$ cat src/rtl/uart_tx_fifo.sv
// uart_tx_fifo: 8N1 UART transmitter fed by a small byte FIFO, LSB first, back-to-back frames
module uart_tx_fifo #(
  parameter int CLKS_PER_BIT = 434,
  parameter int FIFO_DEPTH   = 4,
  parameter int FIFO_AW      = 2
) (
  input  logic               clk,
  input  logic               nRst,
  input  logic [7:0]         in_data,
  input  logic               in_valid,
  output logic               in_ready,
  output logic               tx,
  output logic               busy,
  output logic [FIFO_AW:0]   level
);
  localparam int CW = $clog2(CLKS_PER_BIT);
  localparam logic [FIFO_AW:0] FULL = (FIFO_AW+1)'(FIFO_DEPTH);
  typedef enum logic [1:0] {IDLE, START, DATA, STOP} state_t;
  state_t state_q, state_d;
  logic [7:0] mem_q [FIFO_DEPTH];
  logic [FIFO_AW-1:0] wr_ptr_q, rd_ptr_q;
  logic [FIFO_AW:0] level_q;
  logic [CW-1:0] cnt_q, cnt_d;
  logic [2:0] idx_q, idx_d;
  logic [7:0] shift_q, shift_d;
  logic tx_q, tx_d, push, pop, wrap, has_data;
  assign in_ready = level_q != FULL;
  assign push = in_valid && in_ready;
  assign has_data = level_q != '0;
  assign wrap = cnt_q == CW'(CLKS_PER_BIT-1);
  assign tx = tx_q;
  assign busy = state_q != IDLE;
  assign level = level_q;
  always_comb begin
    state_d = state_q;
    cnt_d = wrap ? '0 : cnt_q + 1'b1;
    idx_d = idx_q;
    shift_d = shift_q;
    tx_d = tx_q;
    pop = 1'b0;
    case (state_q)
      IDLE: begin
        cnt_d = '0;
        tx_d = 1'b1;
        if (has_data) begin
          pop = 1'b1;
          shift_d = mem_q[rd_ptr_q];
          tx_d = 1'b0;
          state_d = START;
        end
      end
      START: if (wrap) begin
        tx_d = shift_q[0];
        idx_d = '0;
        state_d = DATA;
      end
      DATA: if (wrap) begin
        if (idx_q == 3'd7) begin
          tx_d = 1'b1;
          state_d = STOP;
        end else begin
          shift_d = shift_q >> 1;
          tx_d = shift_q[1];
          idx_d = idx_q + 3'd1;
        end
      end
      STOP: if (wrap) begin
        // a queued byte starts its frame on this very edge, leaving no idle gap
        if (has_data) begin
          pop = 1'b1;
          shift_d = mem_q[rd_ptr_q];
          tx_d = 1'b0;
          state_d = START;
        end else begin
          tx_d = 1'b1;
          state_d = IDLE;
        end
      end
      default: state_d = IDLE;
    endcase
  end
  always_ff @(posedge clk) begin
    if (nRst) begin
      state_q <= IDLE;
      wr_ptr_q <= '0;
      rd_ptr_q <= '0;
      level_q <= '0;
      cnt_q <= '0;
      idx_q <= '0;
      shift_q <= '0;
      tx_q <= 1'b1;
    end else begin
      state_q <= state_d;
      cnt_q <= cnt_d;
      idx_q <= idx_d;
      shift_q <= shift_d;
      tx_q <= tx_d;
      wr_ptr_q <= push ? wr_ptr_q + 1'b1 : wr_ptr_q;
      rd_ptr_q <= pop ? rd_ptr_q + 1'b1 : rd_ptr_q;
      level_q <= (push && !pop) ? level_q + 1'b1 : (!push && pop) ? level_q - 1'b1 : level_q;
    end
  end
  always_ff @(posedge clk) begin
    if (push) mem_q[wr_ptr_q] <= in_data;
  end
endmodule

$ cat config.mk
export PLATFORM = ihp-sg13g2
export DESIGN_NAME = uart_tx_fifo
export DESIGN_NICKNAME = d
export VERILOG_FILES = /design/src/rtl/uart_tx_fifo.sv
export SDC_FILE = /design/constraint.sdc
export NUM_CORES = 1
export LEC_CHECK = 0
export BUFFER_PORTS_ARGS = -buffer_cell sg13g2_buf_2
export CORE_AREA = 25 25 98 155
export DETAILED_ROUTE_END_ITERATION = 8
export DIE_AREA = 0 0 123 180
export GPL_TIMING_DRIVEN = 0
export MAX_ROUTING_LAYER = Metal4
export PLACE_DENSITY = 0.85
export SLEW_MARGIN = 40
export SYNTH_ARGS = -nofsm -noshare
export SYNTH_HDL_FRONTEND = slang
export SYNTH_SLANG_ARGS = --single-unit
$ cat constraint.sdc
create_clock -name clk -period 2.8 [get_ports clk]
set_input_delay 0.28 -clock clk [delete_from_list [all_inputs] [get_ports clk]]
set_output_delay 0.28 -clock clk [all_outputs]
set_load 0.01 [all_outputs]
After elaboration in Yosys (flattened, before gate mapping)
Memories as Yosys holds them, arrays and structs flattened. A register that Yosys moved wholly into a read port is not among the register bits.
Cells that the tools add are included.
- add/sub/neg operators: 6
- equal/unequal tests: 12
- muxes and demuxes: 31
- reductions and logical operators: 16
- operators by type and width (operator ; number):
    8-bit 2-to-1 mux ; 4
    8-bit case mux with 3 select lines ; 1
    3-bit 2-to-1 mux ; 5
    2-bit 2-to-1 mux ; 7
    2-bit inequality test (second input constant) ; 6
    1-bit 2-to-1 mux ; 10
    9-bit by 1-bit adder with 9-bit output (second input constant) ; 1
    9-bit == test (second input constant) ; 1
    2-bit case mux with 4 select lines ; 1
    4-bit AND reduction ; 2
    3-bit by 1-bit adder with 3-bit output (second input constant) ; 2
    3-bit case mux with 2 select lines ; 1
    2-bit nonzero test ; 3
    3-bit nonzero test ; 2
    5-bit AND reduction ; 1
    2-bit by 1-bit adder with 2-bit output (second input constant) ; 2
    2-bit == test (second input constant) ; 2
    1-bit case mux with 4 select lines ; 1
    3-bit == test (second input constant) ; 1
    1-bit logical AND ; 3
    3-bit inequality test (second input constant) ; 1
    3-bit AND reduction ; 1
    3-bit OR reduction ; 1
    3-bit by 1-bit subtractor with 3-bit output (second input constant) ; 1
    4 further kinds ; 5
- register bits: 30
- bits in writable memories: 32
- input port bits: 11
- memories: 1
- memories (memory ; words ; width ; rd ports ; clocked after Yosys merged registers in ; wr ports ; RTL line ; RTL):
    mem_q ; 4 ; 8 ; 1 ; 1 ; 1 ; 20 ; logic [7:0] mem_q [FIFO_DEPTH];

Longest topological paths before layout
Gate-level depths: netlist of run 1.
- word-level depth: 7
- mapped depth: 7
- depth with buffers taken out: 5

Least setup slack after synthesis of run 1
No wires, ideal clock.
- kind: register -> register
- from: register cnt_q[7]
- to: register shift_q[0]
- arrival: 1.056 ns
- required time: 2.678 ns
- path slack: 1.621 ns
- stages on the path, launching flop included: 7
- path buffers: 1
- clock period less this slack: 1.179 ns
- cell sequence: dfrbpq_1 > and4_1 > nand3_1 > a221oi_1 > buf_4 > mux2_1 > nor2b_1
- word-level cells in the longest chain between the ends: 3
- RTL lines (item ; RTL line ; RTL):
    start, declared ; 23 ; logic [CW-1:0] cnt_q, cnt_d;
    start signal, assigned ; 94 ; cnt_q <= cnt_d;
    9-bit == test * ; 30 ; assign wrap = cnt_q == CW'(CLKS_PER_BIT-1);
    2-bit inequality test (no source line) ; -- ;
    4-bit AND reduction (no source line) * ; -- ;
    end signal, assigned ; 96 ; shift_q <= shift_d;
    end, declared ; 25 ; logic [7:0] shift_q, shift_d;
Every way passes the cells marked *; elsewhere a longest branch is shown, timed or not.
A chain may end at the register's enable or synchronous reset.

Final worst setup path of run 1
- from: register cnt_q[7]
- to: register shift_q[6]
Same word-level chain as after synthesis.

==> metrics, run 1 <==
RSZ-0062 raised after global routing false; antenna violations before repair 0; worst slew pin tran 0.4488 ns; Max stage delay on crit path between 0.2 and 0.25 ns; H-Tree Level Count 4; FF-to-FF path depth 7; CTS tree done; skew final 0.003744 ns; Tot Pwr 2.695 mW; final hold viol count 0; syn_area_per_cell 20.93 um^2; synth top area cells dfrbpq_1 54%, mux2_1 13%, mux4_1 5.3%, nor2_1 3.4%, mux2_2 2.4%; detailed placement HPWL 6.553 mm; outcome finished, violations left; Hold Path Class in2reg; worst r2r dst shift_q[6]$_SDFFE_PP0P_; Tapcells 0; Max-slew headroom 0.8210; Synth top area share 0.5448; Gate Count Post-Synth between 200 and 300; Worst Min Path Start nRst; Final Util 0.7306; pin count of the biggest net entering global routing 17; Hold Path Depth 4; worst reg2reg path startpoint cnt_q[7]$_SDFF_PP0_; Setup Buffers After CTS 0; CTS clk-pin slew, worst paths about 0.03 ns; core box area 0.009315 mm^2; CTS Root Buffer Type buf_4; Lkg Pwr roughly 200 nW; via count 2220; register area share after synthesis 0.5448; later-pin clock latency in the skew report 0.33 ns; Worst Path Required 3.01 ns; Starting Density 0.6178; Min Clock Period, post-route 1.550 ns; FF+latch area 0.003135 mm^2; Distinct cells, synth 33; vias per cell between 5 and 6; CTS Buf Count 17; Power Density 396.1 mW/mm^2; Bufs on Longest Clock Path 2; area of the multi-input gates 0.002448 mm^2; Post-DRT Antenna Nets 0; dominant synthesized flop cell dfrbpq_1; vias in the first global route 2293; number of nets in the layout 392; pre-CTS WS 1.256 ns; Switching Share 0.1773; CP max-delay cell dfrbpq_1; CP startpoint kind register; I/O Buffers 15; Synth Cell Area 0.005755 mm^2; hold endpoint idx_q[2]$_SDFFE_PP0P_; # diodes 0; total grt overflow 0; peak supply drop 0.003686 V; CTS Sinks 64; fmax between 600 and 700 MHz; clock power share 0.249; max-fanout violation count 1; fin crit share 0.5534; router iterations before antenna repair 4; post_cts resized 0; max-cap violations 0; CP max FO 8; worst reg-to-reg setup slack approximately 1.3 ns; Fillers between 400 and 500; # DRC 0; WP data arrival approximately 1.8 ns; post-route setup slack between 1 and 1.5 ns; Die H around 180 um; Int Pwr 2.217 mW; die area approximately 0.022 mm^2; Setup TNS 0 ns; Layout area overhead 18.25%; Setup crit end kind register; violated checks max-fanout violations; crit path kind reg2reg; NetSw 477.8 uW; #FFs+latches synth between 60 and 70; Final setup viols 0; DRT iter0 DRCs roughly 130; first-pass GRT wire length between 10 and 15 mm; crit path cell chain and4_1, nand3_1, a221oi_1, buf_4, buf_1, mux2_1, nor2b_1; Site Rows 34; GRT Total Usage 0.07953; pins over their slew limit 0; share of layout cells above drive strength 1 0.1214; Sequential Power Share 0.591; drt total wl 8.530 mm; I/O Pins 17; # hold bufs at CTS 0; Logic pwr share 0.160; WL per Instance 22.51 um; gpl congestion 0.5750; Synth area leader dfrbpq_1; Die Wd approximately 120 um; Synth warnings 1
-- how the worst max path moves through the flow --
stage / startpoint / endpoint / cells past startpoint
2_1_floorplan: cnt_q[7]$_SDFF_PP0_ / shift_q[0]$_SDFFE_PP0P_ / 6
3_3_place_gp: in_valid / mem_q[1][3]$_DFFE_PP_ / 6
3_5_place_dp: cnt_q[7]$_SDFF_PP0_ / shift_q[4]$_SDFFE_PP0P_ / 7
4_1_cts: cnt_q[7]$_SDFF_PP0_ / shift_q[6]$_SDFFE_PP0P_ / 7
5_1_grt: cnt_q[7]$_SDFF_PP0_ / shift_q[4]$_SDFFE_PP0P_ / 7
6_report: cnt_q[7]$_SDFF_PP0_ / shift_q[6]$_SDFFE_PP0P_ / 7
-- sequential cells by signal (all words and copies together) (netlist names), 2 cells and up, named ones only --
name      flops
cnt_q         9
idx_q         3
wr_ptr_q      2
rd_ptr_q      2
state_q       2
level         3
shift_q       8
mem_q        32
-- cells in the mapped netlist (all sizes together), types with 2 or more instances --
cell / instances
nor2b: 10
a221oi: 3
or2: 3
buf: 12
nand4: 4
mux4: 8
nand2: 11
dfrbpq: 64
inv: 13
or3: 3
nor2: 28
nand3: 9
nand2b: 6
and4: 2
a21oi: 13
o21ai: 7
xnor2: 8
nor4: 2
xor2: 4
a22oi: 4
nor3: 9
mux2: 47
-- power by group through the flow --
stage	Sequential, mW	Combinational (mW)	Clock (mW)
CTS	1.60	0.433	0.680
finish	1.59	0.432	0.671
detailed placement	1.61	0.430	0
global placement	1.60	0.412	0
floorplan	1.58	0.356	0
global route	1.61	0.478	0.721
-- layout by cell type, fill, tap and decap left out, drive strengths merged, types with 4 or more instances in the layout --
cell	netlist	layout
buf	12	53
mux4	8	8
xor2	4	4
dfrbpq	64	64
mux2	47	47
a21oi	13	13
a22oi	4	4
nand3	9	9
nand2	11	11
xnor2	8	8
o21ai	7	7
tiehi	1	64
nand2b	6	6
inv	13	13
nor2	28	28
nor3	9	9
nand4	4	4
nor2b	10	10
-- metrics by stage --
stage               cells  instance area (um^2)  hold slack, ns
floorplan             338                  6213          0.2878
finish                379                  6806          0.1514
CTS                   379                  6806          0.1414
global route          379                  6806          0.1308
detailed placement    362                  6414          0.3094
global placement      353                  6349          0.3083
-- cells by family (layout without fill, tap and decap cells) --
kind of cell,after synthesis,in the layout,share of synthesized area
flip-flops,64,64,0.5448
other,1,64,0.001261
buffers and inverters,25,66,0.02869
AND/OR/NAND/NOR,90,90,0.1428
AO/OA/AOI/OAI,28,28,0.04884
multiplexers,55,55,0.2033
XOR/XNOR,12,12,0.03027
-- layer usage --
metal   GRT usage  share of wire  up-vias  routed length, um
Metal5          -              0        -                  0
Metal3    0.07508           0.36       61               3090
Metal4          0          0.037        0                318
Metal1          -              -     1174                  -
Metal2     0.1648           0.60      985               5121
-- cell type report --
cell class | count | area share
plain buffers | 12 | 0.01386
clock buffers | 17 | 0.05758
inverters | 13 | 0.01040
multi-input cells | 185 | 0.3596
flip-flops and latches | 64 | 0.4607
tie cells | 64 | 0.06825
repair buffers | 24 | 0.02959
-- critical path: cells and delay by family (launching register included) --
| kind | cells | cell delay [ns] |
|---|---|---|
| AO/OA/AOI/OAI | 1 | 0.21 |
| buffers and inverters | 2 | 0.32 |
| flip-flops | 1 | 0.22 |
| multiplexers | 1 | 0.21 |
| AND/OR/NAND/NOR | 3 | 0.47 |
Power figures use the tool's default switching activity.
==> run 2: changes to the inputs <==
--- a/config.mk
+++ b/config.mk
@@ -6,12 +6,12 @@
 export NUM_CORES = 1
 export LEC_CHECK = 0
 export BUFFER_PORTS_ARGS = -buffer_cell sg13g2_buf_2
-export CORE_AREA = 25 25 98 155
+export CORE_AREA = 25 25 105 166
 export DETAILED_ROUTE_END_ITERATION = 8
-export DIE_AREA = 0 0 123 180
+export DIE_AREA = 0 0 130 191
 export GPL_TIMING_DRIVEN = 0
 export MAX_ROUTING_LAYER = Metal4
-export PLACE_DENSITY = 0.85
+export PLACE_DENSITY = 0.75
 export SLEW_MARGIN = 40
 export SYNTH_ARGS = -nofsm -noshare
 export SYNTH_HDL_FRONTEND = slang
==> constraint.sdc (replaced) <==
create_clock -name clk -period 1.4 [get_ports clk]
set_input_delay 0.14 -clock clk [delete_from_list [all_inputs] [get_ports clk]]
set_output_delay 0.14 -clock clk [all_outputs]
set_load 0.01 [all_outputs]
==> run 2 against run 1 <==
  * The flow still finishes with violations (max-fanout violations)
  * Wire length is 3.1% higher
  * Fmax is 17% higher
  * Sequential share of layout area is 1.1 points lower
  * Critical path depth stayed put
  * First-iteration DRC count is 13% lower
  * Sequential power is 100% higher
  * Global-route usage is 0.71 points lower
  * Die area is 12% higher
  * Clock power is 100% higher
  * Worst hold slack worse by 0.13 ns
==> metrics, run 2 (synthesized netlist as in run 1, its figures left out) <==
outcome finished, violations left; violated checks max-fanout violations; Bufs on Longest Clock Path 2 (unchanged); max-cap violations 0 (unchanged); WP data arrival 1.53 ns (-0.23 ns); max-fanout violation count 1 (unchanged); FF+latch area 0.003137 mm^2 (about the same); skew final 0.004108 ns (+0.0003645 ns); Tapcells 0 (unchanged); # DRC 0 (unchanged); pin count of the biggest net entering global routing 17 (unchanged); antenna violations before repair 0 (unchanged); Power Density 777.6 mW/mm^2 (+96%); Top reg by flops mem_q; Worst Path Required 1.61 ns (-1.40 ns); core box area 0.01078 mm^2 (+16%); area of the multi-input gates 0.002473 mm^2 (+1.0%); worst reg2reg path startpoint cnt_q[7]$_SDFF_PP0_; number of nets in the layout 399 (+1.8%); commonest cells after routing, fill and taps aside 64 x tiehi, 63 x dfrbpq_1, 40 x mux2_1; Site Rows 36 (+5.9%); Setup crit end kind register; Worst Min Path Start in_data[7]; Max-slew headroom 0.8257 (+0.004684); Hold Path Class in2reg; Metal2 WL 5.551 mm (+8.4%); total grt overflow 0 (unchanged); drt total wl 8.795 mm (+3.1%); H-Tree Level Count 4 (unchanged); CTS Buf Count 17 (unchanged); # diodes 0 (unchanged); CTS tree done; Starting Density 0.5340 (-0.08384); die area 0.02483 mm^2 (+12%); Metal3 wire length 3.118 mm (+0.91%); GRT Total Usage 0.07246 (-0.007073); gpl congestion 0.5410 (-5.9%); vias in the first global route 2289 (-0.17%); Layout area overhead 21.15%; Largest register FFs 32 (unchanged); router iterations before antenna repair 4 (unchanged); Fillers 530 (+31%); CP max FO 8 (unchanged); worst slew pin tran 0.4371 ns (-0.01174 ns); via count 2209 (-0.50%); WL Metal4 125 um (-61%); Lkg Pwr 277.3 nW (+40%); final hold viol count 0 (unchanged); pins over their slew limit 0 (unchanged); Crit. Startpoint cnt_q[7]$_SDFF_PP0_; RSZ-0062 raised after global routing false; I/O Pins 17 (unchanged); vias per cell 5.723 (-2.3%); Min Clock Period, post-route 1.320 ns (-0.2293 ns); Die Wd 130 um (+5.7%); Top Registers mem_q x32, cnt_q x9, shift_q x8; peak supply drop 0.006043 V (+64%); WL per Instance 22.78 um (+1.2%); CTS clk-pin slew, worst paths 0.03 ns (about the same); CTS Sinks 64 (unchanged); commonest non-fill, non-tap cell in the layout tiehi; Die H 191 um (+6.1%); Setup TNS 0 ns (unchanged); fin crit share 0.9430 (+0.3896); DRT iter0 DRCs 112 (-13%); Tot Pwr 5.422 mW (+100%); CTS Root Buffer Type buf_4; later-pin clock latency in the skew report 0.33 ns (about the same); CP startpoint kind register; Post-DRT Antenna Nets 0 (unchanged); I/O Buffers 15 (unchanged); Final setup viols 0 (unchanged); fmax 757.5 MHz (+17%); crit path kind reg2reg; share of layout cells above drive strength 1 0.1554 (+0.03407); detailed placement HPWL 6.607 mm (+0.83%); first-pass GRT wire length 14.47 mm (+1.4%)
## run 2: area by class of cell
cell class                      instances  share of cell area
Sequential cell                        64              0.4499
Buffer                                 12             0.01379
Tie cell                               64             0.06661
Timing Repair Buffer                   31             0.04866
Clock buffer                           17             0.05621
Inverter                               13             0.01015
Multi-Input combinational cell        185              0.3547
## run 2: where the power goes
| group | internal, mW | switching, mW |
|---|---|---|
| Combinational | 0.566 | 0.335 |
| Clock | 0.858 | 0.477 |
| Sequential | 3.03 | 0.151 |
## run 2: worst paths after layout
path              slack, ns                       to  cells after the start
hold reg to reg        0.31      cnt_q[0]$_SDFF_PP0_                      1
setup / recovery       0.08  shift_q[6]$_SDFFE_PP0P_                      7
hold / removal         0.03    mem_q[2][7]$_DFFE_PP_                      2
setup reg to reg       0.08  shift_q[6]$_SDFFE_PP0P_                      7
## run 2: metal layers
layer / vias up / GRT usage / share of wire
Metal1: 1191 / - / -
Metal2: 974 / 0.1489 / 0.63
Metal3: 44 / 0.06928 / 0.35
Metal4: 0 / 0.0001848 / 0.014
Metal5: - / - / 0
## run 2: timing repair
item,4_1_cts,5_1_grt
endpoints found under the setup margin,15,43
setup buffers,1,4
pin swaps,1,5
gates resized for setup,3,10
hold endpoints to repair,0,4
hold buffers,0,2
## run 2: stage by stage
stage	setup slack, ns	utilization	std cells	area [um^2]	hold slack, ns
after floorplan	0.2212	-	338	6213	0.2692
after global routing	0.0006338	0.6470	386	6973	0.003595
after global placement	0.06123	0.5891	353	6349	0.3044
after detailed placement	-0.1522	0.5951	362	6414	0.3102
after CTS	0.0005509	0.6335	380	6828	0.008806
final	0.07982	0.6470	386	6973	0.02503
## run 2: critical path: stages, from the launching register on
cell	delay (ns)
dfrbpq_1	0.22
and4_1	0.19
nand3_1	0.12
a221oi_1	0.17
buf_4	0.14
buf_4	0.12
mux2_1	0.17
nor2b_1	0.07
